**src/rtl/fetch_prefetch_queue.sv**
```systemverilog
// Instruction prefetch queue: sequential word fetches over a req/ack
// handshake, buffered with their PCs in a DEPTH-entry FIFO. An execute-stage
// redirect flushes the FIFO and restarts fetching at the new target.
// Optional build macro FETCH_Q_BYPASS_EN: an ack arriving into an empty FIFO
// drives instr/instr_pc combinationally in the same cycle.
module fetch_prefetch_queue #(
  parameter int unsigned     DEPTH    = 4,
  parameter int unsigned     XLEN     = 32,
  parameter logic [XLEN-1:0] RESET_PC = '0
) (
  input  logic                    clk,
  input  logic                    reset,
  input  logic                    redirect,
  input  logic [XLEN-1:0]         redirect_pc,
  input  logic                    fetch_ready,
  output logic                    instr_valid,
  output logic [XLEN-1:0]         instr,
  output logic [XLEN-1:0]         instr_pc,
  output logic                    imem_req,
  output logic [XLEN-1:0]         imem_addr,
  input  logic                    imem_ack,
  input  logic [XLEN-1:0]         imem_rdata,
  output logic [$clog2(DEPTH):0]  occupancy
);

  localparam int unsigned AW = $clog2(DEPTH);
  localparam int unsigned CW = AW + 1;
  localparam logic [XLEN-1:0] NOP = XLEN'(32'h0000_0013);

  typedef enum logic [1:0] {S_IDLE, S_WAIT, S_DROP} state_t;

  typedef struct packed {
    logic [XLEN-1:0] word;
    logic [XLEN-1:0] pc;
  } entry_t;

  state_t          state, state_d;
  logic            req_d;
  logic [XLEN-1:0] addr_d;
  logic [XLEN-1:0] fetch_pc, fetch_pc_d;
  logic [XLEN-1:0] target;

  entry_t          mem [DEPTH];
  logic [AW-1:0]   rd_ptr, wr_ptr;
  logic [CW-1:0]   count, occ_after;
  logic            fifo_empty;
  logic            push, pop;
  logic            bypass, byp_take;
  logic            unused_pc_bits;

  // Low two bits of the redirect target are ignored (word-aligned fetch).
  assign unused_pc_bits = ^redirect_pc[1:0];
  assign target         = {redirect_pc[XLEN-1:2], 2'b00};
  assign fifo_empty     = (count == '0);
  assign occupancy      = count;
  assign pop            = !fifo_empty && fetch_ready && !redirect;
  assign byp_take       = bypass && fetch_ready;

  // Bypass qualifier: live ack into an empty FIFO, never in DROP or on redirect.
  always_comb begin
    bypass = 1'b0;
`ifdef FETCH_Q_BYPASS_EN
    bypass = (state == S_WAIT) && imem_ack && !redirect && fifo_empty;
`endif
  end

  // Head presentation: bypassed word, else FIFO head, else NOP.
  always_comb begin
    instr_valid = 1'b0;
    instr       = NOP;
    instr_pc    = '0;
    if (bypass) begin
      instr_valid = 1'b1;
      instr       = imem_rdata;
      instr_pc    = imem_addr;
    end else if (!fifo_empty) begin
      instr_valid = 1'b1;
      instr       = mem[rd_ptr].word;
      instr_pc    = mem[rd_ptr].pc;
    end
  end

  // Next-state and request logic; a request is only issued if its ack has a slot.
  always_comb begin
    state_d    = state;
    req_d      = imem_req;
    addr_d     = imem_addr;
    fetch_pc_d = fetch_pc;
    push       = 1'b0;
    occ_after  = count;
    case (state)
      S_IDLE: begin
        if (redirect) begin
          fetch_pc_d = target;
        end else if (count < CW'(DEPTH)) begin
          req_d   = 1'b1;
          addr_d  = fetch_pc;
          state_d = S_WAIT;
        end
      end
      S_WAIT: begin
        if (redirect) begin
          fetch_pc_d = target;
          if (imem_ack) begin
            req_d   = 1'b0;
            state_d = S_IDLE;
          end else begin
            state_d = S_DROP;
          end
        end else if (imem_ack) begin
          push       = !byp_take;
          fetch_pc_d = fetch_pc + XLEN'(4);
          occ_after  = count + CW'(push) - CW'(pop);
          if (occ_after < CW'(DEPTH)) begin
            addr_d = fetch_pc + XLEN'(4);
          end else begin
            req_d   = 1'b0;
            state_d = S_IDLE;
          end
        end
      end
      S_DROP: begin
        if (redirect) begin
          fetch_pc_d = target;
        end
        if (imem_ack) begin
          req_d   = 1'b0;
          state_d = S_IDLE;
        end
      end
      default: begin
        state_d = S_IDLE;
        req_d   = 1'b0;
      end
    endcase
  end

  // FSM state, request and fetch-PC registers.
  always_ff @(posedge clk or posedge reset) begin
    if (reset) begin
      state     <= S_IDLE;
      imem_req  <= 1'b0;
      imem_addr <= RESET_PC;
      fetch_pc  <= RESET_PC;
    end else begin
      state     <= state_d;
      imem_req  <= req_d;
      imem_addr <= addr_d;
      fetch_pc  <= fetch_pc_d;
    end
  end

  // FIFO pointers and count; redirect clears and voids any push/pop.
  always_ff @(posedge clk or posedge reset) begin
    if (reset) begin
      rd_ptr <= '0;
      wr_ptr <= '0;
      count  <= '0;
    end else if (redirect) begin
      rd_ptr <= '0;
      wr_ptr <= '0;
      count  <= '0;
    end else begin
      if (push) wr_ptr <= wr_ptr + AW'(1);
      if (pop)  rd_ptr <= rd_ptr + AW'(1);
      count <= count + CW'(push) - CW'(pop);
    end
  end

  // FIFO storage (no reset needed; validity tracked by count).
  always_ff @(posedge clk) begin
    if (push) mem[wr_ptr] <= '{word: imem_rdata, pc: imem_addr};
  end

endmodule

```
**config.mk**
```make
export PLATFORM = ihp-sg13g2
export DESIGN_NAME = fetch_prefetch_queue
export DESIGN_NICKNAME = d
export VERILOG_FILES = /design/src/rtl/fetch_prefetch_queue.sv
export SDC_FILE = /design/constraint.sdc
export NUM_CORES = 1
export LEC_CHECK = 0
export BUFFER_PORTS_ARGS = -buffer_cell sg13g2_buf_4
export CORE_UTILIZATION = 35
export DETAILED_ROUTE_END_ITERATION = 8
export GPL_TIMING_DRIVEN = 1
export HOLD_SLACK_MARGIN = 0.06
export PLACE_DENSITY_LB_ADDON = 0.1
export SLEW_MARGIN = 10
export SYNTH_ARGS = -nofsm -noshare
export SYNTH_HDL_FRONTEND = slang
export SYNTH_SLANG_ARGS = --single-unit
```
**constraint.sdc**
```tcl
create_clock -name clk -period 2.4 [get_ports clk]
set_input_delay 0.36 -clock clk [delete_from_list [all_inputs] [get_ports clk]]
set_output_delay 0.36 -clock clk [all_outputs]
set_load 0.02 [all_outputs]
```
==> results of run 1 <==
==> cells by family after synthesis <==
group / Yosys count / share of synthesized area
AND/OR/NAND/NOR: 266 / 0.08838
buffers and inverters: 141 / 0.04736
AO/OA/AOI/OAI: 131 / 0.04546
other: 2 / 0.0005168
XOR/XNOR: 36 / 0.01861
flip-flops: 318 / 0.5547
multiplexers: 311 / 0.2450
==> worst min-delay path by stage <==
| stage | depth (start not counted) | endpoint | slack [ns] | start |
|---|---|---|---|---|
| 3_5_place_dp | 1 | mem[0][61]$_DFFE_PP_ | 0.31 | mem[0][61]$_DFFE_PP_ |
| 5_1_grt | 2 | state[0]$_DFFE_PP0P_ | 0.24 | imem_ack |
| 6_report | 2 | state[0]$_DFFE_PP0P_ | 0.28 | imem_ack |
| 2_1_floorplan | 2 | fetch_pc[13]$_DFFE_PP0P_ | 0.28 | fetch_pc[13]$_DFFE_PP0P_ |
| 3_3_place_gp | 1 | mem[2][51]$_DFFE_PP_ | 0.31 | mem[2][51]$_DFFE_PP_ |
| 4_1_cts | 2 | state[0]$_DFFE_PP0P_ | 0.23 | imem_ack |
==> worst max-delay path: stages, from the launching register on <==
cell      delay, ns
dfrbpq_1       0.24
nor3_1         0.34
inv_1          0.24
buf_1          0.24
buf_1          0.18
and2_1         0.10
buf_4          0.08
==> registers in the layout (all words and copies together), names as in the netlist <==
signal     count
fetch_pc      30
occupancy      3
imem_req       1
imem_addr     30
mem          248
wr_ptr         2
rd_ptr         2
state          2
==> cell usage after synthesis (9+ instances only) <==
master,instances
xor2_1,10
nand3_1,31
and2_1,68
mux4_1,62
a21o_1,9
nor2_1,19
a22oi_1,19
nand2_1,54
buf_2,29
nor3_1,18
xnor2_1,26
buf_4,25
mux2_1,249
nand4_1,23
dfrbpq_1,318
o21ai_1,80
buf_1,55
inv_1,26
a21oi_1,19
==> through the flow <==
stage,power (mW),hold slack (ns),area [um^2],setup slack [ns],utilization
after floorplan,10.66,0.2815,29900,0.6111,-
after global placement,11.61,0.3083,32250,0.5261,0.4078
after detailed placement,11.63,0.3093,32250,0.4991,0.4078
after CTS,16.23,0.2327,34480,0.1650,0.4360
after global routing,16.70,0.2363,34480,0.02841,0.4360
final,16.05,0.2776,34480,0.3364,0.4360
==> power by group <==
group | switching (mW) | internal, mW
Combinational | 0.996 | 1.40
Sequential | 0.510 | 8.60
Clock | 1.57 | 2.97
==> final cells by class <==
class | instances | area (um^2) | share of cell area
tie | 252 | 1829 | 0.05305
timing repair buffer | 307 | 3536 | 0.1026
inverter | 26 | 141.5 | 0.004105
clock inverter | 1 | 7.258 | 0.0002105
clock buffer | 49 | 2223 | 0.06447
sequential | 318 | 15580 | 0.4518
multi-input combinational | 744 | 11160 | 0.3238
==> cells in the final DEF (no fill, tap or decap), types with 3 or more instances in the layout <==
master and n:
dfrbpq_1 318, mux2_1 249, tiehi 248, buf_4 166, buf_1 116, o21ai_1 80, and2_1 68, mux4_1 62
nand2_1 54, buf_16 49, nand3_1 31, inv_1 26, xnor2_1 26, nand4_1 23, buf_2 21, nor2_1 19
a21oi_1 19, a22oi_1 19, nor3_1 18, xor2_1 10, a21o_1 9, and3_1 8, nor4_1 8, nand2b_1 7
or2_1 6, nor2b_1 5, nor4_2 4, or4_1 4, a221oi_1 4, tielo 4, buf_8 4, and4_1 3
==> routing by layer <==
layer,up-vias,share of wire
Metal5,-,0
Metal4,0,0.011
Metal3,75,0.48
Metal2,4515,0.50
Metal1,5389,-
==> flow_summary.json, run 1 <==
{
  "wl_metal2_um": 27190,
  "nFillCells": 4595,
  "initial_core_util": 0.3551,
  "antenna_found_initial": 0,
  "finalCriticalPeriod_ns": 2.064,
  "pin_count": 170,
  "slew_headroom": 0.8003,
  "r2r-end": "fetch_pc[5]$_DFFE_PP0P_",
  "wl_per_cell_um": 31.73,
  "route.metal4.wl_um": 583,
  "crit_path_start": "occupancy[2]$_DFF_PP0_",
  "insertion_delay_ns": 0.27,
  "cts_buffers": 49,
  "portBuffers": 163,
  "endpoint": "instr[23]",
  "synth-seq-area-share": 0.5547,
  "dieArea_mm2": 0.1013,
  "drc": 0,
  "synth_top_area_cell": "dfrbpq_1",
  "cts_resized": 0,
  "finalHoldViolCount": 0,
  "place_inst": 1647,
  "antennaDiodeCount": 0,
  "coreArea_mm2": 0.07908,
  "fmax_ghz": 0.4846,
  "syn_avg_cell_area_um2": 23.31,
  "cts.sinks": 318,
  "use_metal3": 0.1231,
  "cts_max_level": 3,
  "ir_drop_mv": 6.062,
  "cap_violations": 0,
  "slew_violations": 0,
  "finish.net_count": 1767,
  "status": "finished, final reports clean",
  "viasPerCell": 5.880,
  "grt_util_metal2": 0.1611,
  "synth_area_leaders": "dfrbpq_1, mux2_1, mux4_1",
  "critPathCaptureType": "output port",
  "rsz0062_at_grt": "no",
  "area_growth_pct": 22.76,
  "yosys_most_used_dff": "dfrbpq_1",
  "wirelength_um": 53850,
  "cts_buffer_depth": 3,
  "startpoint_type": "flop",
  "drv_fanout": 0,
  "postSynthCellCount": 1205,
  "rows": 74,
  "postCtsHoldBufs": 0,
  "num_vias": 9979,
  "route.metal3.wl_um": 26080,
  "hp-class": "primary input to flop",
  "grt_pass1_wl_um": 82740,
  "use_metal4": 0,
  "setup_violations": 0,
  "synth_top_area_share": 0.5547,
  "worstPathRequired_ns": 2.04,
  "crit_type": "flop to output port",
  "drive_gt1_frac": 0.1479,
  "fin_crit_sh": 0.8598,
  "drtPass1Iterations": 4,
  "skew_ns": 0.008283,
  "hpwl_um": 40940,
  "r2r_slack_ns": 0.60,
  "power.density_mw_per_mm2": 465.6,
  "grt_overflow_total": 0,
  "top_usage_layer": "Metal2",
  "synth_seq_cells": 318,
  "grt_pass1_vias": 11240,
  "synth_area_mm2": 0.02809,
  "fin_setup_tns_ns": 0,
  "die_h_um": 318.3,
  "gp_congestion": 0.5026,
  "ant_nets": 0,
  "root_buffer": "buf_16",
  "tightest_slew_ns": 0.5007,
  "fin_cells": 1697,
  "p_leak_nw": 3022,
  "crit_fanout": 8,
  "ys_warn_count": 1,
  "grt_start_max_net_pins": 9,
  "cts_tree": "built",
  "nWellTaps": 0,
  "worst_r2r_path_depth": 7,
  "arrival_ns": 1.70,
  "die_w_um": 318.3,
  "reg2reg_from": "state[1]$_DFFE_PP0P_",
  "drt_iter0_markers": 322,
  "synth.distinct_cells": 37,
  "clk_pin_slew_worst_paths_ns": 0.03,
  "grt_usage": 0.07027,
  "cts_setup_buffers": 0
}
(Power assumes the default switching activity.)
==> inputs of run 2 (changes only) <==
CELL_PAD_IN_SITES_DETAIL_PLACEMENT = 0   (was not set)
CELL_PAD_IN_SITES_GLOBAL_PLACEMENT = 1   (was not set)
clock period = 2.59 ns   (was 2.4 ns; I/O delays follow)
==> run 2 against run 1 <==
Effect of this change: flip-flop and latch count did not move; wire length is 2.0% higher; via count decreased by 0.61%; critical path depth unchanged; cell count up 0.18%; combinational power decreased by 6%; first-iteration DRC count increased by 4.7%; die area unchanged; sequential share of layout area decreased by 0.085 points; critical path type unchanged; critical endpoint is now instr[9]; largest cell class unchanged.
==> flow_summary.json, run 2 (same netlist as run 1, synthesis figures left out) <==
{
  "status": "finished, final reports clean",
  "largest_reg_flops": 248,
  "antenna_found_initial": 0,
  "antennaDiodeCount": 0,
  "drive_gt1_frac": 0.1488,
  "nWellTaps": 0,
  "p_int_mw": 12.03,
  "r2r_slack_ns": 0.61,
  "fin_setup_tns_ns": 0,
  "route.metal4.wl_um": 208,
  "fmax_ghz": 0.4920,
  "hpwl_um": 41790,
  "route.metal3.wl_um": 26180,
  "portBuffers": 163,
  "drv_fanout": 0,
  "cts_tree": "built",
  "die_h_um": 318.3,
  "area_growth_pct": 22.99,
  "cts.sinks": 318,
  "seq_power_share": 0.566,
  "cts_buffers": 49,
  "cap_violations": 0,
  "stdcell_area_mm2": 0.03454,
  "arrival_ns": 1.64,
  "p_leak_nw": 3019,
  "finalHoldViolCount": 0,
  "root_buffer": "buf_16",
  "cts_buffer_depth": 3,
  "die_w_um": 318.3,
  "cts_resized": 0,
  "gp_congestion": 0.4943,
  "critPathCaptureType": "output port",
  "fin_crit_sh": 0.7848,
  "grt_overflow_total": 0,
  "reg_top3": "mem x248, fetch_pc x30, imem_addr x30",
  "rows": 74,
  "grt_usage": 0.07165,
  "hp-class": "primary input to flop",
  "drc": 0,
  "regMostFlops": "mem",
  "slew_violations": 0,
  "coreArea_mm2": 0.07908,
  "wl_metal2_um": 28540,
  "drtPass1Iterations": 4,
  "ir_drop_mv": 3.818,
  "viasPerCell": 5.834,
  "clk_pin_slew_worst_paths_ns": 0.02,
  "worstPathRequired_ns": 2.20,
  "dieArea_mm2": 0.1013,
  "finish.net_count": 1770,
  "crit_fanout": 8,
  "p_sw_mw": 2.891,
  "num_vias": 9918,
  "initial_core_util": 0.3551,
  "place_area_mm2": 0.03231,
  "crit_type": "flop to output port",
  "grt_pass1_wl_um": 83760,
  "postCtsHoldBufs": 0,
  "layout_common_cells": "dfrbpq_1, mux2_1, tiehi, buf_4, buf_1",
  "power.density_mw_per_mm2": 432.1,
  "slew_headroom": 0.7769,
  "comb_power_share": 0.151,
  "cts_setup_buffers": 0,
  "finalCriticalPeriod_ns": 2.033,
  "swShare": 0.1937,
  "tightest_slew_ns": 0.5593,
  "rsz0062_at_grt": "no",
  "pin_count": 170,
  "insertion_delay_ns": 0.27,
  "cts_max_level": 3,
  "clkPwrFrac": 0.283,
  "ant_nets": 0,
  "setup_violations": 0,
  "nFillCells": 4584,
  "wl_per_cell_um": 32.31,
  "wirelength_um": 54930,
  "startpoint_type": "flop",
  "drt_iter0_markers": 337,
  "grt_pass1_vias": 11190,
  "skew_ns": 0.004497,
  "grt_start_max_net_pins": 9,
  "layout_commonest_cell": "dfrbpq_1"
}
==> run 2: cell count changes in the layout (fill, tap and decap cells not counted), sizes merged <==
| cell | previous run | this run |
|---|---|---|
| buf | 356 | 359 |
==> run 2: power by group through the flow <==
stage / Sequential, mW / Combinational, mW / Clock [mW]
final: 8.45 / 2.25 / 4.23
after floorplan: 8.35 / 1.53 / 0
after global routing: 8.56 / 2.46 / 4.48
after CTS: 8.47 / 2.29 / 4.30
after detailed placement: 8.52 / 2.28 / 0
after global placement: 8.51 / 2.27 / 0
==> run 2: final timing paths <==
path                                  startpoint                        to  cells past startpoint
setup reg to reg            state[0]$_DFFE_PP0P_      mem[3][63]$_DFFE_PP_                      7
max in group asynchronous                  reset  imem_addr[7]$_DFFE_PP0P_                      5
hold / removal                          redirect    occupancy[0]$_DFF_PP0_                      2
min in group asynchronous                  reset  fetch_pc[20]$_DFFE_PP0P_                      3
setup / recovery           rd_ptr[0]$_DFFE_PP0P_                  instr[9]                      6
hold reg to reg             mem[1][58]$_DFFE_PP_      mem[1][58]$_DFFE_PP_                      1
==> run 2: cell type report <==
class,count,area (um^2),share of cell area
clock buffer,49,2223,0.06435
inverter,26,141.5,0.004097
clock inverter,1,7.258,0.0002101
tie,252,1829,0.05295
sequential,318,15580,0.4510
timing repair buffer,310,3602,0.1043
multi-input combinational,744,11160,0.3231
==> run 2: routing by layer <==
| metal | vias up | GRT usage | share of wire |
|---|---|---|---|
| Metal1 | 5389 | - | - |
| Metal2 | 4484 | 0.1670 | 0.52 |
| Metal3 | 45 | 0.1233 | 0.48 |
| Metal4 | 0 | 0 | 0.0038 |
| Metal5 | - | 0 | 0 |
==> run 2: worst max-delay path, stage by stage (launching register included) <==
cell and delay [ns]:
dfrbpq_1 0.33, buf_8 0.17, buf_2 0.14, buf_1 0.26, mux4_1 0.31, and2_1 0.09, buf_4 0.08
==> run 2: metrics by stage <==
stage / hold WS, ns / utilization / instances / setup slack, ns / power, mW
floorplan: 0.2815 / - / 1455 / 0.7726 / 9.878
global placement: 0.3080 / 0.4086 / 1650 / 0.5179 / 10.78
detailed placement: 0.3093 / 0.4086 / 1650 / 0.4968 / 10.80
CTS: 0.2496 / 0.4368 / 1700 / 0.4460 / 15.07
global route: 0.2538 / 0.4368 / 1700 / 0.3118 / 15.50
finish: 0.2873 / 0.4368 / 1700 / 0.5574 / 14.93
